This design was run with a modified .lib file in place of the original IHP SG13G2 PDK's. Gate delays, capacitances and power were changed (see the excerpt below), so these are not the results of the original IHP SG13G2. The PDK's .lef, .gds and wire RC files are unchanged.

## config.mk

```make
export PLATFORM = ihp-sg13g2
export DESIGN_NAME = pwm_cfg_scheduler
export DESIGN_NICKNAME = d
export VERILOG_FILES = /design/src/rtl/pwm_cfg_scheduler.sv
export SDC_FILE = /design/constraint.sdc
export NUM_CORES = 1
export LEC_CHECK = 0
export BUFFER_PORTS_ARGS = -buffer_cell sg13g2_buf_2
export CAP_MARGIN = 20
export CORE_MARGIN = 30
export CORE_UTILIZATION = 25
export DETAILED_ROUTE_END_ITERATION = 8
export LIB_FILES = /design/modified/sg13g2_stdcell_typ_1p20V_25C.lib
export MAX_ROUTING_LAYER = Metal4
export PLACE_DENSITY = 0.41
export SETUP_SLACK_MARGIN = 0.3
export SLEW_MARGIN = 30
export SYNTH_ARGS = -nofsm -noshare
export SYNTH_HDL_FRONTEND = slang
export SYNTH_SLANG_ARGS = --single-unit
```

## constraint.sdc

```tcl
create_clock -name clk -period 2.7 [get_ports clk]
set_input_delay 0.405 -clock clk [delete_from_list [all_inputs] [get_ports clk]]
set_output_delay 0.405 -clock clk [all_outputs]
set_load 0.1 [all_outputs]
```

## src/rtl/pwm_cfg_scheduler.sv

```systemverilog
// pwm_cfg_scheduler: double-buffered 16-channel PWM config scheduler with prescaler and 8-bit period counter
// Ports:
//   clk, rst_n          clock, asynchronous active-low reset
//   cfg_0..cfg_4        SPI bank: out-enable lo/hi, pwm-enable lo/hi, duty
//   freeze              holds the active config, blocks commits
//   pwm_out             registered pin drive
//   active_duty         committed duty
//   pending             staged config differs from active
//   commit              1-cycle pulse in the first cycle of a period that took new config
//   period_start        1-cycle pulse in the first cycle of every period
module pwm_cfg_scheduler #(
  parameter int PRESCALE = 13,
  parameter int PRE_W    = 4
) (
  input  logic        clk,
  input  logic        rst_n,
  input  logic [7:0]  cfg_0,
  input  logic [7:0]  cfg_1,
  input  logic [7:0]  cfg_2,
  input  logic [7:0]  cfg_3,
  input  logic [7:0]  cfg_4,
  input  logic        freeze,
  output logic [15:0] pwm_out,
  output logic [7:0]  active_duty,
  output logic        pending,
  output logic        commit,
  output logic        period_start
);
  localparam logic [1:0] IDLE   = 2'd0;
  localparam logic [1:0] PEND   = 2'd1;
  localparam logic [1:0] FROZEN = 2'd2;
  logic [PRE_W-1:0] pre_cnt;
  logic [7:0]       pwm_cnt;
  logic [39:0]      staged, active;
  logic [1:0]       state, state_nx;
  logic             tick, boundary, diff, do_commit, lvl;
  assign tick        = pre_cnt == PRE_W'(PRESCALE - 1);
  assign boundary    = tick && pwm_cnt == 8'hFF;
  assign diff        = staged != active;
  assign active_duty = active[39:32];
  assign pending     = state != IDLE;
  assign lvl         = (active[39:32] == 8'hFF) || (pwm_cnt < active[39:32]);
  // freeze outranks the boundary; a cleared diff drops straight back to IDLE from any state
  assign do_commit   = state == PEND && diff && !freeze && boundary;
  always_comb begin
    state_nx = !diff ? IDLE : freeze ? FROZEN : do_commit ? IDLE : PEND;
  end
  always_ff @(posedge clk or negedge rst_n) begin
    if (!rst_n) begin
      pre_cnt      <= '0;
      pwm_cnt      <= '0;
      staged       <= '0;
      active       <= '0;
      state        <= IDLE;
      pwm_out      <= '0;
      commit       <= 1'b0;
      period_start <= 1'b0;
    end else begin
      pre_cnt      <= tick ? '0 : pre_cnt + 1'b1;
      pwm_cnt      <= tick ? pwm_cnt + 8'd1 : pwm_cnt;
      staged       <= {cfg_4, cfg_3, cfg_2, cfg_1, cfg_0};
      active       <= do_commit ? staged : active;
      state        <= state_nx;
      pwm_out      <= active[15:0] & (~active[31:16] | {16{lvl}});
      commit       <= do_commit;
      period_start <= boundary;
    end
  end
endmodule
```

## ihp-sg13g2_excerpts/config.mk

```make
# Excerpt of ihp-sg13g2/config.mk
# The design's config.mk overrides what is set with ?=.
export DONT_USE_CELLS += \
sg13g2_lgcp_1 \
sg13g2_sighold \
sg13g2_slgcp_1 \
sg13g2_dfrbp_2
export IO_PLACER_V ?= Metal2
export IO_PLACER_H ?= Metal3
export CORE_MARGIN ?= 17.5
export PLACE_DENSITY ?= 0.65
export MIN_ROUTING_LAYER    ?= Metal2
export MAX_ROUTING_LAYER    ?= Metal5
```

## ihp-sg13g2_excerpts/tech.lef

```lef
# Excerpt of ihp-sg13g2/lef/sg13g2_tech.lef
LAYER Metal2
  TYPE ROUTING ;
  DIRECTION VERTICAL ;
  PITCH 0.48 ;
  WIDTH 0.20 ;
END Metal2
LAYER Metal3
  TYPE ROUTING ;
  DIRECTION HORIZONTAL ;
  PITCH 0.42 ;
  WIDTH 0.20 ;
END Metal3
LAYER Metal4
  TYPE ROUTING ;
  DIRECTION VERTICAL ;
  PITCH 0.48 ;
  WIDTH 0.20 ;
END Metal4
LAYER Metal5
  TYPE ROUTING ;
  DIRECTION HORIZONTAL ;
  PITCH 0.42 ;
  WIDTH 0.20 ;
END Metal5
# Excerpt of ihp-sg13g2/lef/sg13g2_stdcell.lef
SITE CoreSite
  CLASS CORE ;
  SIZE 0.48 BY 3.78 ;
END CoreSite
```

## ihp-sg13g2_excerpts/setRC.tcl

```tcl
# Excerpt of ihp-sg13g2/setRC.tcl
# Resistance in kohm and capacitance in pF, per um of wire. Final timing uses extracted values instead.
set_layer_rc -layer Metal2 -resistance 2.53519E-03 -capacitance 1.69121E-04
set_layer_rc -layer Metal3 -resistance 1.54329E-03 -capacitance 1.82832E-04
set_layer_rc -layer Metal4 -resistance 6.31424E-04 -capacitance 1.66454E-04
set_layer_rc -layer Metal5 -resistance 6.84051E-04 -capacitance 8.57431E-05
set_wire_rc -signal -resistance 2.07259E-03 -capacitance 1.73072E-04
set_wire_rc -clock -resistance 2.48603E-03 -capacitance 1.44812E-04
```

## ihp-sg13g2_excerpts/modified/cells.lib

```liberty
/* Modified .lib (not the original IHP SG13G2 values) */
/* Excerpt of the modified library that the flow read. It holds, for a selection of cell families,
   the type with the most instances after synthesis (run 1). It also covers part of the worst setup
   path after synthesis (run 1). Delay tables are given for some arcs of that path, cut to the rows
   and columns near its slews and loads. Where several tables fit an arc's edges, the slowest sets
   its delay; tables that set no delay on this path are left out. Further tables are examples, with
   their first few index points only. Everything else is left out. */
/* /design/modified/sg13g2_stdcell_typ_1p20V_25C.lib (modified) */
library (sg13g2_stdcell_typ_1p20V_25C) {
  delay_model : table_lookup;
  capacitive_load_unit (1,pf);
  leakage_power_unit : "1pW";
  time_unit : "1ns";
  voltage_unit : "1V";
  nom_voltage : 1.2;
  power_lut_template (POWER_7x7ds1) {
    variable_1 : input_transition_time;
    variable_2 : total_output_net_capacitance;
  }
  lu_table_template (TIMING_DELAY_7x7ds1) {
    variable_1 : input_net_transition;
    variable_2 : total_output_net_capacitance;
  }
  power_lut_template (passive_POWER_7x1ds1) {
    variable_1 : input_transition_time;
  }
  cell (sg13g2_a21oi_1) {
    area : 9.072;
    cell_leakage_power : 163.702;
    pin (Y) {
      direction : "output";
      function : "!((A1*A2)+B1)";
      timing () {
        related_pin : "A1";
        timing_sense : negative_unate;
        timing_type : combinational;
        cell_rise (TIMING_DELAY_7x7ds1) {
          index_1 ("0.0186, 0.0966");
          index_2 ("0.001, 0.0234, 0.039");
          values ( \
            "0.041281, 0.157259, 0.236488", \
            "0.0639301, 0.185823, 0.265425" \
          );
        }
      }
    }
    pin (A1) {
      direction : "input";
      capacitance : 0.00244128;
      rise_capacitance : 0.0024186;
      fall_capacitance : 0.00246396;
    }
    pin (A2) {
      direction : "input";
      capacitance : 0.00247009;
      rise_capacitance : 0.00250761;
      fall_capacitance : 0.00243256;
    }
    pin (B1) {
      direction : "input";
      capacitance : 0.00233141;
      rise_capacitance : 0.00238853;
      fall_capacitance : 0.00227431;
    }
  }
  cell (sg13g2_and2_1) {
    area : 9.072;
    cell_leakage_power : 163.756;
    pin (X) {
      direction : "output";
      function : "(A*B)";
      timing () {
        related_pin : "A";
        timing_sense : positive_unate;
        timing_type : combinational;
        cell_rise (TIMING_DELAY_7x7ds1) {
          index_1 ("0.0186, 0.0966, 0.174");
          index_2 ("0.001, 0.0234, 0.039");
          values ( \
            "0.0570158, 0.116171, 0.153755", \
            "0.084699, 0.144691, 0.18221", \
            "0.102865, 0.163568, 0.201281" \
          );
        }
      }
    }
    pin (A) {
      direction : "input";
      capacitance : 0.00190692;
      rise_capacitance : 0.00190828;
      fall_capacitance : 0.00190556;
    }
    pin (B) {
      direction : "input";
      capacitance : 0.00190209;
      rise_capacitance : 0.00194212;
      fall_capacitance : 0.00186206;
    }
  }
  cell (sg13g2_buf_1) {
    area : 7.2576;
    cell_leakage_power : 140.103;
    pin (X) {
      direction : "output";
      function : "A";
    }
    pin (A) {
      direction : "input";
      capacitance : 0.00176544;
      rise_capacitance : 0.00178833;
      fall_capacitance : 0.00174256;
    }
  }
  cell (sg13g2_buf_8) {
    area : 23.5872;
    pin (X) {
      direction : "output";
      function : "A";
      timing () {
        related_pin : "A";
        timing_sense : positive_unate;
        timing_type : combinational;
        cell_rise (TIMING_DELAY_7x7ds1) {
          index_1 ("0.3294, 0.6408");
          index_2 ("0.001, 0.1872");
          values ( \
            "0.166152, 0.25303", \
            "0.219115, 0.316314" \
          );
        }
      }
    }
    pin (A) {
      direction : "input";
      capacitance : 0.00668131;
      rise_capacitance : 0.0067929;
      fall_capacitance : 0.00656972;
    }
  }
  cell (sg13g2_dfrbpq_1) {
    area : 48.9888;
    cell_leakage_power : 684.091;
    pin (Q) {
      direction : "output";
      function : "IQ";
      timing () {
        related_pin : "CLK";
        timing_sense : non_unate;
        timing_type : rising_edge;
        cell_rise (TIMING_DELAY_7x7ds1) {
          index_1 ("0.0186, 0.0966, 0.174");
          index_2 ("0.001, 0.0234");
          values ( \
            "0.153186, 0.217125", \
            "0.190005, 0.254508", \
            "0.215161, 0.279545" \
          );
        }
      }
    }
    pin (CLK) {
      direction : "input";
      capacitance : 0.00299125;
      rise_capacitance : 0.0032069;
      fall_capacitance : 0.00273967;
      internal_power () {
        rise_power (passive_POWER_7x1ds1) {
          index_1 ("0.0186, 0.0966, 0.174");
          values ( \
            "0.0149132, 0.0143917, 0.0144273" \
          );
        }
      }
    }
    pin (D) {
      direction : "input";
      capacitance : 0.00153319;
      rise_capacitance : 0.00152229;
      fall_capacitance : 0.0015441;
    }
    pin (RESET_B) {
      direction : "input";
      capacitance : 0.00549359;
      rise_capacitance : 0.00550432;
      fall_capacitance : 0.00548465;
    }
    ff (IQ,IQN) {
      clear : "RESET_B'";
      clocked_on : "CLK";
      next_state : "D";
    }
  }
  cell (sg13g2_inv_1) {
    area : 5.4432;
    cell_leakage_power : 93.2447;
    pin (Y) {
      direction : "output";
      function : "!(A)";
      timing () {
        related_pin : "A";
        timing_sense : negative_unate;
        timing_type : combinational;
        cell_rise (TIMING_DELAY_7x7ds1) {
          index_1 ("0.0186, 0.0966");
          index_2 ("0.001, 0.0234");
          values ( \
            "0.0255002, 0.105272", \
            "0.0493934, 0.15795" \
          );
        }
      }
    }
    pin (A) {
      direction : "input";
      capacitance : 0.00255203;
      rise_capacitance : 0.00259809;
      fall_capacitance : 0.00250598;
    }
  }
  cell (sg13g2_mux2_1) {
    area : 18.144;
    cell_leakage_power : 182.291;
    pin (X) {
      direction : "output";
      function : "(!S*A0)+(S*A1)";
      timing () {
        related_pin : "S";
        timing_sense : negative_unate;
        timing_type : combinational;
        when : "(A0 * !A1)";
        cell_fall (TIMING_DELAY_7x7ds1) {
          index_1 ("0.0186, 0.0966, 0.174");
          index_2 ("0.001, 0.0234, 0.039");
          values ( \
            "0.163556, 0.241527, 0.284157", \
            "0.202951, 0.280836, 0.32361", \
            "0.228054, 0.305801, 0.34875" \
          );
        }
      }
      internal_power () {
        related_pin : "S";
        rise_power (POWER_7x7ds1) {
          index_1 ("0.0186, 0.0966");
          index_2 ("0.001, 0.0234, 0.039");
          values ( \
            "0.0106198, 0.0110651, 0.0110973", \
            "0.010513, 0.0109357, 0.011004" \
          );
        }
      }
    }
    pin (A0) {
      direction : "input";
      capacitance : 0.0025303;
      rise_capacitance : 0.00256894;
      fall_capacitance : 0.00249165;
    }
    pin (A1) {
      direction : "input";
      capacitance : 0.002625;
      rise_capacitance : 0.00266348;
      fall_capacitance : 0.00258651;
    }
    pin (S) {
      direction : "input";
      capacitance : 0.00459578;
      rise_capacitance : 0.0046379;
      fall_capacitance : 0.00455367;
    }
  }
  cell (sg13g2_nand4_1) {
    area : 10.8864;
    cell_leakage_power : 114.465;
    pin (Y) {
      direction : "output";
      function : "!(A*B*C*D)";
      timing () {
        related_pin : "C";
        timing_sense : negative_unate;
        timing_type : combinational;
        cell_fall (TIMING_DELAY_7x7ds1) {
          index_1 ("0.0186, 0.0966");
          index_2 ("0.001, 0.0234");
          values ( \
            "0.0720626, 0.233974", \
            "0.0954044, 0.261263" \
          );
        }
      }
      timing () {
        related_pin : "D";
        timing_sense : negative_unate;
        timing_type : combinational;
        cell_fall (TIMING_DELAY_7x7ds1) {
          index_1 ("0.174, 0.3294");
          index_2 ("0.001, 0.0234");
          values ( \
            "0.115115, 0.285227", \
            "0.138766, 0.322154" \
          );
        }
      }
    }
    pin (A) {
      direction : "input";
      capacitance : 0.00298587;
      rise_capacitance : 0.00301857;
      fall_capacitance : 0.00295316;
    }
    pin (B) {
      direction : "input";
      capacitance : 0.00313075;
      rise_capacitance : 0.00323126;
      fall_capacitance : 0.00303024;
    }
    pin (C) {
      direction : "input";
      capacitance : 0.00315023;
      rise_capacitance : 0.00326396;
      fall_capacitance : 0.00303651;
    }
    pin (D) {
      direction : "input";
      capacitance : 0.00311931;
      rise_capacitance : 0.00324612;
      fall_capacitance : 0.00299252;
    }
  }
  cell (sg13g2_nor2b_2) {
    area : 12.7008;
    pin (Y) {
      direction : "output";
      function : "!(A+!B_N)";
      timing () {
        related_pin : "B_N";
        timing_sense : positive_unate;
        timing_type : combinational;
        cell_rise (TIMING_DELAY_7x7ds1) {
          index_1 ("0.0186, 0.0966");
          index_2 ("0.001, 0.0468");
          values ( \
            "0.0974111, 0.265338", \
            "0.144564, 0.312637" \
          );
        }
      }
    }
    pin (A) {
      direction : "input";
      capacitance : 0.00402687;
      rise_capacitance : 0.00413787;
      fall_capacitance : 0.00391588;
    }
    pin (B_N) {
      direction : "input";
      capacitance : 0.00190313;
      rise_capacitance : 0.00193476;
      fall_capacitance : 0.0018715;
    }
  }
  cell (sg13g2_nor4_1) {
    area : 10.8864;
    cell_leakage_power : 85.7951;
    pin (Y) {
      direction : "output";
      function : "!(A+B+C+D)";
    }
    pin (A) {
      direction : "input";
      capacitance : 0.00212059;
      rise_capacitance : 0.0020962;
      fall_capacitance : 0.00214497;
    }
    pin (B) {
      direction : "input";
      capacitance : 0.00213213;
      rise_capacitance : 0.00212565;
      fall_capacitance : 0.00213861;
    }
    pin (C) {
      direction : "input";
      capacitance : 0.00211035;
      rise_capacitance : 0.00212018;
      fall_capacitance : 0.00210052;
    }
    pin (D) {
      direction : "input";
      capacitance : 0.00201114;
      rise_capacitance : 0.00207637;
      fall_capacitance : 0.00194592;
    }
  }
  cell (sg13g2_nor4_2) {
    area : 21.7728;
    pin (Y) {
      direction : "output";
      function : "!(A+B+C+D)";
      timing () {
        related_pin : "B";
        timing_sense : negative_unate;
        timing_type : combinational;
        cell_rise (TIMING_DELAY_7x7ds1) {
          index_1 ("0.0966, 0.174");
          index_2 ("0.001, 0.0468");
          values ( \
            "0.163397, 0.505806", \
            "0.183872, 0.532136" \
          );
        }
      }
    }
    pin (A) {
      direction : "input";
      capacitance : 0.0040888;
      rise_capacitance : 0.00404157;
      fall_capacitance : 0.00413603;
    }
    pin (B) {
      direction : "input";
      capacitance : 0.00405918;
      rise_capacitance : 0.00404687;
      fall_capacitance : 0.00407149;
    }
    pin (C) {
      direction : "input";
      capacitance : 0.00402716;
      rise_capacitance : 0.00404711;
      fall_capacitance : 0.00400722;
    }
    pin (D) {
      direction : "input";
      capacitance : 0.00392912;
      rise_capacitance : 0.00406026;
      fall_capacitance : 0.00379797;
    }
  }
  cell (sg13g2_o21ai_1) {
    area : 9.072;
    cell_leakage_power : 108.91;
    pin (Y) {
      direction : "output";
      function : "!((A1+A2)*B1)";
      timing () {
        related_pin : "A1";
        timing_sense : negative_unate;
        timing_type : combinational;
        cell_rise (TIMING_DELAY_7x7ds1) {
          index_1 ("0.0186, 0.0966, 0.174");
          index_2 ("0.001, 0.0234, 0.039");
          values ( \
            "0.0634994, 0.212446, 0.314435", \
            "0.0905809, 0.24323, 0.345488", \
            "0.10819, 0.269577, 0.372209" \
          );
        }
      }
    }
    pin (A1) {
      direction : "input";
      capacitance : 0.00252866;
      rise_capacitance : 0.00259813;
      fall_capacitance : 0.00245919;
    }
    pin (A2) {
      direction : "input";
      capacitance : 0.00250545;
      rise_capacitance : 0.00264566;
      fall_capacitance : 0.00236525;
    }
    pin (B1) {
      direction : "input";
      capacitance : 0.00240722;
      rise_capacitance : 0.00247472;
      fall_capacitance : 0.00233973;
    }
  }
  cell (sg13g2_or2_1) {
    area : 9.072;
    cell_leakage_power : 143.619;
    pin (X) {
      direction : "output";
      function : "(A+B)";
      timing () {
        related_pin : "A";
        timing_sense : positive_unate;
        timing_type : combinational;
        cell_rise (TIMING_DELAY_7x7ds1) {
          index_1 ("0.0186, 0.0966, 0.174");
          index_2 ("0.001, 0.0234");
          values ( \
            "0.0704584, 0.152926", \
            "0.116913, 0.200035", \
            "0.146871, 0.23108" \
          );
        }
      }
    }
    pin (A) {
      direction : "input";
      capacitance : 0.00219719;
      rise_capacitance : 0.00218878;
      fall_capacitance : 0.00220559;
    }
    pin (B) {
      direction : "input";
      capacitance : 0.00204444;
      rise_capacitance : 0.00209057;
      fall_capacitance : 0.00199829;
    }
  }
  cell (sg13g2_xor2_1) {
    area : 14.5152;
    cell_leakage_power : 123.827;
    pin (X) {
      direction : "output";
      function : "(A^B)";
      timing () {
        related_pin : "A";
        timing_sense : non_unate;
        timing_type : combinational;
        cell_rise (TIMING_DELAY_7x7ds1) {
          index_1 ("0.0186, 0.0966");
          index_2 ("0.001, 0.0234");
          values ( \
            "0.0651861, 0.21164", \
            "0.096947, 0.248381" \
          );
        }
      }
      internal_power () {
        related_pin : "B";
        rise_power (POWER_7x7ds1) {
          index_1 ("0.0186, 0.0966");
          index_2 ("0.001, 0.0234");
          values ( \
            "0.00697626, 0.00656519", \
            "0.00629211, 0.0062376" \
          );
        }
      }
    }
    pin (A) {
      direction : "input";
      capacitance : 0.00563036;
      rise_capacitance : 0.00569738;
      fall_capacitance : 0.00556334;
    }
    pin (B) {
      direction : "input";
      capacitance : 0.0050329;
      rise_capacitance : 0.00511243;
      fall_capacitance : 0.00495336;
    }
  }
}
```

(results with the modified .lib)
# Use of the excerpt's cells after synthesis (run 1)
[synth_cells_by_type]
columns = ["cell", "count", "area_um2"]
rows = [
  ["dfrbpq_1", 112, 5486.7],
  ["mux2_1", 40, 725.8],
  ["xor2_1", 35, 508.0],
  ["inv_1", 25, 136.1],
  ["a21oi_1", 19, 172.4],
  ["buf_1", 11, 79.8],
  ["nor4_1", 10, 108.9],
  ["nand4_1", 8, 87.1],
  ["buf_8", 4, 94.3],
  ["o21ai_1", 3, 27.2],
  ["nor2b_2", 2, 25.4],
  ["nor4_2", 1, 21.8],
  ["and2_1", 1, 9.1],
  ["or2_1", 1, 9.1],
  ["other types (12)", 54, 580.5],
  ["total", 326, 8072.2],
]

# Worst setup path after synthesis (run 1), arc by arc
# No wires, ideal clock.
[synth_path_start]
kind = "flip-flop to flip-flop"
launch_clk_at_ns = 0.0000
[synth_arcs]
columns = ["cell", "arc", "edges", "in_slew_ns", "output_load_pF", "cell_delay_ns", "t_out_ns"]
rows = [
  ["dfrbpq_1", "CLK -> Q", "rise -> rise", 0.0000, 0.0127, 0.1776, 0.1776],
  ["nor2b_2", "B_N -> Y", "rise -> rise", 0.0607, 0.0117, 0.1620, 0.3396],
  ["nand4_1", "C -> Y", "rise -> fall", 0.0890, 0.0132, 0.1836, 0.5232],
  ["nor3_2", "B -> Y", "fall -> rise", 0.1653, 0.0174, 0.2242, 0.7474],
  ["nand4_1", "D -> Y", "rise -> fall", 0.1926, 0.0088, 0.1774, 0.9248],
  ["nor4_2", "B -> Y", "fall -> rise", 0.1273, 0.0272, 0.3685, 1.2933],
  ["buf_8", "A -> X", "rise -> rise", 0.3557, 0.0464, 0.1920, 1.4854],
  ["mux2_1", "S -> X", "rise -> fall", 0.0542, 0.0015, 0.1834, 1.6688],
]
[synth_capture]
t_arrival_ns = 1.6688
required_time_ns = 2.5783
slack_ns = 0.9096

(results with the modified .lib)
==> out/qor.log, run 1 <==
qor: clocking.cts.htree.levels 4
qor: clocking.insertion_delay 0.30 ns
qor: sta.fin_crit_sh 80.9%
qor: sta.period_minus_slack 2.18 ns
qor: sta.hold_violations 0
qor: routing.antenna_violating_nets_post_route 0
qor: job.cap_viol_max_count 0
qor: sta.report.final.slew_viol_count 0
qor: logic_synthesis.synth.top_cell.area_share 68.0%
qor: routing.drc 0
qor: global_route.vias_in_the_first_global_route 2,894
qor: setup_path.crit_chain nor2b_2, nand4_1, nor3_2, nand4_1, nor4_2, buf_2, buf_1, mux2_1
qor: setup_path.worst-endpoint-arrival 2.37 ns
qor: logic_synthesis.ys_ff_latch 112
qor: setup_path.path_max_fanout 8
qor: clocking.clock_path_buffers 2
qor: routing.drtIter0Drc 85
qor: global_route.globalRouteOverflowTotal 0
qor: sta.rsz0062_at_grt false
qor: die.starting_density_of_the_core 25.4%
qor: logic_synthesis.ys_dominant_reg_cell dfrbpq_1
qor: sta.fin_hold_ws 0.196 ns
qor: logic_synthesis.postSynthNetCount 369
qor: clocking.clkTransAtPathRegs 0.03 ns
qor: logic_synthesis.synth_sequential_area_ratio 68.0%
qor: pwr.static-leakage-power 1590 nW
qor: routing.routed_len_inst 35.1 um
qor: global_route.number_of_antenna_violations_at_the_first_check_in_global_routing 0
qor: placement.place_hpwl 12.2 mm
qor: setup_path.critPathLaunchType flip-flop
qor: setup_path.worst_flop_to_flop_path_startpoint pre_cnt[3]
qor: setup_path.most_frequent_cell_on_the_critical_path nand4_1
qor: sta.fmaxAchievable 0.458 GHz
qor: setup_path.worstPathRequired 2.88 ns
qor: sta.finalWorstSetupSlack 0.515 ns
qor: worst_hold_path.timing.hold.worst_endpoint staged[30]
qor: global_route.global_route.usage.total 4.97%
qor: sta.totalNegativeSetupSlack 0 ns
qor: clocking.cts_post_setup_buffers_inserted 0
qor: setup_path.cpPeakStageDelay 0.28 ns
qor: worst_hold_path.worst_hold_path.num_cells 1
qor: die.rows 47
qor: clocking.cts_tree done
qor: finish.design.final.nets 471
qor: sta.worst_slew_margin_rel 84.4%
qor: placement.place_worst_setup_slack 0.465 ns
qor: clocking.cts-root-buf buf_8
qor: routing.drtPass1Iterations 4
qor: clocking.post_cts_resize_count 0
qor: status.status finished, violations left
qor: finish.area_growth 17.5%
qor: sta.timing.clock.skew 0.0124 ns
qor: pwr.max-vdd-ir-drop 0.00382 V
qor: logic_synthesis.synth.cell_area 8070 um^2
qor: setup_path.worstSetupEndpointType flip-flop
qor: routing.vias 2,492
qor: sta.setup_viol 0
qor: die.die_footprint 57,500 um^2
qor: placement.gp_routability_congestion 0.612
qor: global_route.grt_max_degree 17
qor: logic_synthesis.synth_area_per_cell 24.8 um^2
qor: finish.layout-drive-gt1-share 21.6%
qor: die.dieHeight 240 um
qor: logic_synthesis.synth_cells 326
qor: setup_path.timing.reg2reg.worst_path_depth 8
qor: status.violated_checks fanout limit
qor: global_route.grt_pass1_wl 22.0 mm
qor: logic_synthesis.yosys-top-cells-count dfrbpq_1 (112), mux2_1 (40), xor2_1 (35)
qor: finish.fillCellCount 2,082
qor: sta.tightest_slew 0.390 ns
qor: setup_path.worstSetupPathType flip-flop to flip-flop
qor: logic_synthesis.netlist.top_cell.by_area dfrbpq_1
qor: logic_synthesis.synth.area.top_cells dfrbpq_1 (68%), mux2_1 (9.0%), xor2_1 (6.3%)
qor: setup_path.crit-reg2reg-capture active[13]
qor: routing.finalWirelength 15.0 mm
qor: finish.final-seq-area 5490 um^2
qor: logic_synthesis.yosysMostFrequentCell dfrbpq_1
qor: finish.layoutNonFillerInstCount 426
qor: clocking.cts.hold.buffers_added 0
qor: clocking.numClockSinks 112
qor: logic_synthesis.yosys_warnings 1
qor: logic_synthesis.cell_variety_after_synth 26
qor: placement.placed_cells_incl_taps 409
qor: finish.n_antenna_cell 0
qor: clocking.numCtsBuffers 17
qor: die.tapCellCount 0
qor: sta.pins_over_their_fanout_limit 1
qor: setup_path.crit_path_max_delay_cell_type nor3_2
qor: pwr.power_density 492 nW/um^2
qor: worst_hold_path.hp-start cfg_3[6]
qor: die.io-pin-count 70
qor: placement.port_buffers 69
qor: worst_hold_path.timing.hold.worst.class input port to flip-flop
qor: die.die_x 240 um
qor: routing.route.detailed.vias_per_inst 5.85
qor: die.core-area 31,800 um^2
qor: finish.multiInputGateArea 2270 um^2
qor: setup_path.setup.reg_to_reg.worst_slack 0.52 ns
metal layers:
metal   up-vias  wire [um]  GRT usage, %
Metal5        -          0             -
Metal4        0         36             0
Metal3        8       6700          5.94
Metal2     1101       8230          8.72
Metal1     1383          -             -
per-stage QoR:
stage          power (mW)  util [%]  cell area, um^2
2_1_floorplan        3.09         -             8070
3_3_place_gp         3.15      27.5             8730
3_5_place_dp         3.15      27.5             8730
4_1_cts              4.71      29.8             9480
5_1_grt              4.78      29.8             9490
6_report             4.67      29.8             9490
critical path, delay by kind of cell (launching register included):
kind / cells / cell delay (ns)
buf+inv: 2 / 0.46
mux: 1 / 0.24
simple gates: 5 / 1.18
flops: 1 / 0.20
state kept, by name, indices dropped and copies added, names as in the netlist:
name,flops
pwm_out,16
pre_cnt,4
active,40
commit,1
period_start,1
pwm_cnt,8
staged,40
state,2
area by class of cell:
class	count	area share, %
Sequential cell	112	57.8
Multi-Input combinational cell	173	23.9
Timing Repair Buffer	99	8.93
Clock buffer	17	7.90
Inverter	25	1.43
cell usage in the layout, fill, tap and decap left out, types with 4 or more instances in the layout:
master	n
buf_2	71
nand3_1	4
nor2_1	7
nor4_1	10
buf_1	28
mux2_1	40
buf_16	16
nand4_1	8
nand2b_1	8
dfrbpq_1	112
a221oi_1	4
nor2b_1	5
nand2_1	5
a21oi_1	19
inv_1	25
xor2_1	35
xnor2_1	14
cells by family (layout without fill, tap and decap cells):
group	count (synthesis)	after routing	synth area share [%]
flops	112	112	68.0
simple gates	55	55	6.65
xor+xnor	49	49	8.81
buf+inv	41	141	3.96
mux	40	40	8.99
compound gates	29	29	3.62
where the power goes:
part / switching (mW) / internal, mW
clock: 0.428 / 1.12
sequential: 0.0135 / 3.03
combinational: 0.0378 / 0.0372
how the worst max path moves through the flow:
stage / slack (ns) / start / endpoint
floorplan: 0.91 / pre_cnt[3] / active[38]
global placement: 0.60 / pre_cnt[3] / active[29]
detailed placement: 0.46 / pre_cnt[2] / active[2]
CTS: 0.44 / pre_cnt[3] / active[2]
global route: 0.31 / pre_cnt[2] / active[13]
finish: 0.52 / pre_cnt[3] / active[13]
Note: power is estimated with default switching activity, not from simulation.
==> inputs of run 2 (changes only) <==
==> constraint.sdc (replaced) <==
create_clock -name clk -period 2.2 [get_ports clk]
set_input_delay 0.33 -clock clk [delete_from_list [all_inputs] [get_ports clk]]
set_output_delay 0.33 -clock clk [all_outputs]
set_load 0.1 [all_outputs]
(results with the modified .lib)
==> run 2 against run 1 <==
  * The run still ends with fanout limit unresolved
  * Register-to-register slack lost 0.07 ns
  * Flip-flop and latch count is the same
  * Core utilization grew 0.35 points
  * Final area grew 1.2%
  * Wire length grew 1.2%
  * First-iteration DRC count grew 35%
  * Non-clock buffer count grew 4
  * Worst hold slack lost 0.074 ns
  * Die area is the same
  * Combinational power grew 25%
  * Largest power group unchanged
  * Highest routed layer unchanged
==> out/qor.log, run 2 (synthesized netlist as in run 1, its figures left out) <==
qor: finish.area_growth 18.9%
qor: routing.antenna_violating_nets_post_route 0
qor: die.core-area 31,800 um^2
qor: pwr.power_density 600 nW/um^2
qor: finish.multiInputGateArea 2320 um^2
qor: setup_path.delay_heaviest_family_cp simple AND/OR/NAND/NOR gates
qor: global_route.grt_pass1_wl 22.4 mm
qor: sta.totalNegativeSetupSlack 0 ns
qor: placement.placed_cells_incl_taps 411
qor: sta.report.final.slew_viol_count 0
qor: sta.rsz0062_at_grt false
qor: finish.layoutNonFillerInstCount 430
qor: clocking.clock_path_buffers 2
qor: sta.fin_hold_ws 0.122 ns
qor: finish.design.final.nets 475
qor: global_route.grt_max_degree 17
qor: routing.finalWirelength 15.2 mm
qor: placement.port_buffers 69
qor: sta.timing.clock.skew 0.00906 ns
qor: clocking.numClockSinks 112
qor: global_route.globalRouteOverflowTotal 0
qor: finish.n_antenna_cell 0
qor: die.rows 47
qor: die.starting_density_of_the_core 25.4%
qor: clocking.cts.hold.buffers_added 0
qor: die.die_x 240 um
qor: sta.worst_slew_margin_rel 88.5%
qor: global_route.number_of_antenna_violations_at_the_first_check_in_global_routing 0
qor: sta.pins_over_their_fanout_limit 1
qor: routing.drtPass1Iterations 4
qor: clocking.insertion_delay 0.30 ns
qor: finish.layout-drive-gt1-share 24.2%
qor: setup_path.most_frequent_cell_on_the_critical_path nand4_1
qor: sta.fin_crit_sh 79.8%
qor: pwr.static-leakage-power 1590 nW
qor: setup_path.worst-endpoint-arrival 1.94 ns
qor: placement.place_hpwl 11.8 mm
qor: global_route.global_route.usage.total 5.06%
qor: finish.most-common-layout-cells dfrbpq_1 (112), buf_2 (77), mux2_1 (40)
qor: setup_path.path_max_fanout 8
qor: finish.registers_with_the_most_flip_flops active x40, staged x40, pwm_out x16
qor: die.tapCellCount 0
qor: placement.gp_routability_congestion 0.613
qor: clocking.clkTransAtPathRegs 0.03 ns
qor: routing.metal2_length 8.15 mm
qor: clocking.numCtsBuffers 17
qor: sta.tightest_slew 0.288 ns
qor: sta.period_minus_slack 1.76 ns
qor: die.die_footprint 57,500 um^2
qor: clocking.cts-root-buf buf_8
qor: routing.drtIter0Drc 115
qor: clocking.cts.htree.levels 4
qor: sta.hold_violations 0
qor: routing.routed_len_inst 35.2 um
qor: setup_path.critical_path_buf_inv_count 3
qor: finish.final-seq-area 5490 um^2
qor: placement.placedInstanceArea 8760 um^2
qor: status.status finished, violations left
qor: setup_path.cpPeakStageDelay 0.22 ns
qor: global_route.vias_in_the_first_global_route 2,955
qor: clocking.cts_tree done
qor: finish.finish.utilization 30.2%
qor: routing.wl_metal3 6.94 mm
qor: die.io-pin-count 70
qor: setup_path.worstPathRequired 2.38 ns
qor: job.cap_viol_max_count 0
qor: routing.metal4_wirelength 61 um
qor: die.dieHeight 240 um
qor: finish.fillCellCount 2,067
qor: setup_path.crit_path_max_delay_cell_type mux2_1
qor: setup_path.worstSetupPathType flip-flop to flip-flop
qor: sta.setup_viol 0
qor: setup_path.critPathLaunchType flip-flop
qor: setup_path.crit_chain nor2b_2, nand4_1, nor3_2, nand4_1, nor4_2, buf_1, buf_8, buf_2, mux2_1
qor: routing.vias 2,563
qor: routing.route.detailed.vias_per_inst 5.96
qor: finish.final_common_cell dfrbpq_1
qor: pwr.max-vdd-ir-drop 0.00552 V
qor: routing.drc 0
qor: worst_hold_path.timing.hold.worst.class input port to flip-flop
qor: sta.fmaxAchievable 0.570 GHz
qor: setup_path.worstSetupEndpointType flip-flop
qor: finish.layout.cell_area.non_filler 9600 um^2
qor: status.violated_checks fanout limit
==> run 2: cell count changes in the layout (fill, tap and decap cells not counted), sizes merged <==
cell	delta
buf	+4
==> run 2: cell type report <==
cell class                 instances  share of cell area [%]
sequential                       112                    57.2
timing repair buffer             103                    9.42
clock buffer                      17                    7.81
inverter                          25                    1.42
multi-input combinational        173                    24.2
==> run 2: path summary, 6_finish.rpt <==
kind / startpoint / to / slack [ns] / depth (start not counted)
max in group asynchronous: rst_n / active[18] / 1.22 / 4
hold reg to reg: active[11] / pwm_out[11] / 0.28 / 2
min in group asynchronous: rst_n / staged[38] / 0.50 / 2
hold / removal: cfg_0[2] / staged[2] / 0.12 / 1
setup reg to reg: pre_cnt[2] / active[31] / 0.44 / 9
setup / recovery: pre_cnt[2] / active[31] / 0.44 / 9
==> run 2: stage by stage <==
stage	power, mW	worst slack, ns
final	5.76	0.445
after global routing	5.87	0.305
after CTS	5.79	0.304
after detailed placement	3.86	0.212
after global placement	3.86	0.242
after floorplan	3.79	0.410
==> run 2: metal layers <==
metal	global-route usage, %	part of all wire (%)	vias to the layer above
Metal5	-	0	-
Metal4	0	0.40	0
Metal3	6.08	46	15
Metal2	8.83	54	1158
Metal1	-	-	1390
==> run 2: power breakdown <==
part           switching [mW]  internal (mW)
clock network           0.546           1.38
registers              0.0173           3.72
logic                  0.0476         0.0463
==> run 2: worst reg2reg max path, stage by stage, from the launching register on <==
cell and delay (ns):
dfrbpq_1 0.20, nor2b_2 0.18, nand4_1 0.17, nor3_2 0.16, nand4_1 0.16, nor4_2 0.17
buf_1 0.13, buf_8 0.09, buf_2 0.16, mux2_1 0.22
==> run 2: repair_timing <==
item,4_1_cts,5_1_grt
setup endpoints to repair,33,33
hold endpoints to repair,0,0
setup buffers,1,1
cloned,0,0
gates resized for setup,1,10
pin swaps,1,2
==> inputs of run 3 (changes only) <==
--- a/config.mk
+++ b/config.mk
@@ -5,6 +5,7 @@
 export SDC_FILE = /design/constraint.sdc
 export NUM_CORES = 1
 export LEC_CHECK = 0
+export ABC_AREA = 1
 export BUFFER_PORTS_ARGS = -buffer_cell sg13g2_buf_2
 export CAP_MARGIN = 20
 export CORE_MARGIN = 30
@@ -12,7 +13,7 @@
 export DETAILED_ROUTE_END_ITERATION = 8
 export LIB_FILES = /design/modified/sg13g2_stdcell_typ_1p20V_25C.lib
 export MAX_ROUTING_LAYER = Metal4
-export PLACE_DENSITY = 0.41
+export PLACE_DENSITY = 0.42
 export SETUP_SLACK_MARGIN = 0.3
 export SLEW_MARGIN = 30
 export SYNTH_ARGS = -nofsm -noshare
==> constraint.sdc (replaced) <==
create_clock -name clk -period 1.49 [get_ports clk]
set_input_delay 0.2235 -clock clk [delete_from_list [all_inputs] [get_ports clk]]
set_output_delay 0.2235 -clock clk [all_outputs]
set_load 0.1 [all_outputs]
(results with the modified .lib)
==> run 3 against run 2 <==
  * The run still ends with fanout limit unresolved
  * First-iteration DRC count rose by 22%
  * Clock skew rose by 0.0097 ns
  * Via count rose by 46%
  * Global-route usage rose by 0.74 points
  * Core utilization rose by 4.8 points
==> out/qor.log, run 3 <==
qor: status.status finished, violations left
qor: status.violated_checks fanout limit
qor: sta.finalWorstSetupSlack 0.0770 ns
qor: clocking.cts-root-buf buf_8
qor: logic_synthesis.synth.area.top_cells dfrbpq_1 (62%), nand2_1 (6.9%), xnor2_1 (5.6%)
qor: sta.pins_over_their_fanout_limit 1
qor: job.cap_viol_max_count 0
qor: finish.finish.utilization 35.0%
qor: setup_path.most_frequent_cell_on_the_critical_path buf_1
qor: sta.fin_crit_sh 94.8%
qor: sta.fmaxAchievable 0.708 GHz
qor: routing.metal4_wirelength 107 um
qor: setup_path.setup.reg_to_reg.worst_slack 0.08 ns
qor: setup_path.cpPeakStageDelay 0.19 ns
qor: setup_path.critPathLaunchType flip-flop
qor: clocking.cts_tree done
qor: routing.drtIter0Drc 140
qor: finish.final-seq-area 5530 um^2
qor: pwr.fin_total_pwr 8.62 mW
qor: finish.registers_with_the_most_flip_flops active x40, staged x40, pwm_out x16
qor: setup_path.crit-reg2reg-capture pwm_cnt[5]
qor: logic_synthesis.synth.cell_area 8840 um^2
qor: setup_path.crit_path_max_delay_cell_type dfrbpq_2
qor: finish.design.final.nets 725
qor: pwr.static-leakage-power 1670 nW
qor: setup_path.worstSetupPathType flip-flop to flip-flop
qor: placement.place_worst_setup_slack 0.0208 ns
qor: logic_synthesis.synth_area_per_cell 18.8 um^2
qor: die.dieHeight 248 um
qor: clocking.numClockSinks 112
qor: pwr.max-vdd-ir-drop 0.0411 V
qor: die.tapCellCount 0
qor: clocking.insertion_delay 0.31 ns
qor: finish.area_growth 37.7%
qor: logic_synthesis.ys_dominant_reg_cell dfrbpq_1
qor: worst_hold_path.hp-start cfg_1[7]
qor: die.starting_density_of_the_core 25.4%
qor: worst_hold_path.timing.hold.worst_endpoint staged[15]
qor: global_route.grt_max_degree 17
qor: die.core-area 34,800 um^2
qor: logic_synthesis.synth_cells 469
qor: logic_synthesis.cell_variety_after_synth 22
qor: routing.wl_metal3 8.88 mm
qor: clocking.clock_path_buffers 2
qor: sta.period_minus_slack 1.41 ns
qor: routing.drtPass1Iterations 4
qor: routing.drc 0
qor: finish.layout-drive-gt1-share 38.2%
qor: finish.n_antenna_cell 0
qor: logic_synthesis.netlist.top_cell.by_area dfrbpq_1
qor: sta.timing.clock.skew 0.0188 ns
qor: finish.final_common_cell dfrbpq_1
qor: logic_synthesis.ys_ff_latch 112
qor: clocking.clkTransAtPathRegs 0.03 ns
qor: routing.routed_len_inst 28.0 um
qor: routing.metal2_length 10.1 mm
qor: die.die_x 248 um
qor: setup_path.worstSetupEndpointType flip-flop
qor: placement.port_buffers 69
qor: global_route.number_of_antenna_violations_at_the_first_check_in_global_routing 0
qor: setup_path.path_max_fanout 2
qor: routing.vias 3,746
qor: sta.hold_violations 0
qor: global_route.global_route.usage.total 5.80%
qor: setup_path.worst_flop_to_flop_path_startpoint pre_cnt[0]
qor: worst_hold_path.worst_hold_path.num_cells 1
qor: worst_hold_path.timing.hold.worst.class input port to flip-flop
qor: pwr.power_density 709 nW/um^2
qor: finish.fillCellCount 2,213
qor: sta.worst_slew_margin_rel 88.4%
qor: sta.tightest_slew 0.291 ns
qor: sta.report.final.slew_viol_count 0
qor: sta.fin_hold_ws 0.0224 ns
qor: global_route.vias_in_the_first_global_route 4,192
qor: die.die_footprint 61,500 um^2
qor: routing.route.detailed.vias_per_inst 5.51
qor: global_route.grt_pass1_wl 28.7 mm
qor: logic_synthesis.synth.top_cell.area_share 62.1%
qor: die.rows 49
qor: setup_path.worst-endpoint-arrival 1.60 ns
qor: clocking.cts.htree.levels 4
qor: placement.place_hpwl 14.5 mm
qor: setup_path.crit_chain inv_4, nand2_2, nor2_2, nand3_1, buf_1, buf_2, buf_2, buf_1, buf_1, buf_1, buf_1, buf_1, buf_1, buf_2, xnor2_1
qor: die.io-pin-count 70
qor: logic_synthesis.yosys-top-cells-count dfrbpq_1 (112), nand2_1 (84), inv_1 (49)
qor: routing.antenna_violating_nets_post_route 0
qor: setup_path.worstPathRequired 1.67 ns
qor: clocking.numCtsBuffers 17
qor: sta.setup_viol 0
qor: sta.rsz0062_at_grt true
qor: logic_synthesis.synth_sequential_area_ratio 62.1%
qor: finish.multiInputGateArea 2900 um^2
qor: global_route.globalRouteOverflowTotal 0
qor: finish.most-common-layout-cells dfrbpq_1 (87), buf_2 (82), buf_1 (71)
qor: logic_synthesis.postSynthNetCount 512
qor: logic_synthesis.yosys_warnings 1
qor: routing.finalWirelength 19.1 mm
qor: placement.gp_routability_congestion 0.616
qor: setup_path.timing.reg2reg.worst_path_depth 15
qor: logic_synthesis.yosysMostFrequentCell dfrbpq_1
==> run 3: cell types whose count changed in the layout (fill, tap and decap cells not counted), sizes merged, moves of 26 or more <==
cell / delta
nand4: +36
dlygate4sd3: +36
nand2: +119
mux2: -40
xor2: -35
inv: +26
buf: +84
==> run 3: how the worst max path moves through the flow <==
stage,slack (ns),startpoint,endpoint
6_report,0.08,pre_cnt[0],pwm_cnt[5]
5_1_grt,-0.07,pre_cnt[1],active[21]
4_1_cts,0.16,pre_cnt[0],active[21]
3_5_place_dp,0.02,pwm_cnt[0],active[27]
3_3_place_gp,0.03,pwm_cnt[0],active[30]
2_1_floorplan,0.16,pre_cnt[0],active[35]
==> run 3: through the flow <==
stage,area [um^2],TNS (ns),cells
2_1_floorplan,8840,0,469
3_3_place_gp,9740,0,597
3_5_place_dp,9740,0,597
4_1_cts,11500,0,663
5_1_grt,12200,-0.694,680
6_report,12200,0,680
==> run 3: critical path: cells and delay by family (launching register included) <==
kind	cells	cell delay, ns
buffers and inverters	11	0.76
flip-flops	1	0.19
XOR/XNOR	1	0.09
AND/OR/NAND/NOR	3	0.26
==> run 3: final cells by class <==
cell class,instances,share of cell area [%]
repair buffers,223,22.0
flip-flops and latches,112,45.5
multi-input cells,277,23.8
inverters,51,2.52
clock buffers,17,6.16
==> run 3: kinds of logic (layout without fill, tap and decap cells) <==
group / count (synthesis) / count (layout) / share of synthesized area, %
AOI/OAI and AO/OA: 35 / 35 / 3.77
DFF: 112 / 112 / 62.1
xor gates and xnor gates: 34 / 34 / 5.59
and+or+nand+nor: 208 / 208 / 21.0
buffers and inverters: 80 / 291 / 7.54
==> run 3: routing by layer <==
layer	GRT usage, %	vias up	part of all wire, %
Metal5	-	-	0
Metal1	-	2019	-
Metal3	7.24	21	47
Metal2	9.77	1706	53
Metal4	0	0	0.56
==> run 3: report_power, final <==
part / total, mW / switching (mW) / internal, mW
clock network: 2.84 / 0.805 / 2.04
registers: 5.53 / 0.0276 / 5.50
logic: 0.246 / 0.101 / 0.145
==> run 3: timing repair <==
item	in CTS	in global routing
gates resized for setup	72	100
setup buffers	14	16
endpoints found under the setup margin	59	68
pin swaps	3	32
hold buffers	35	1
hold endpoints to repair	35	1
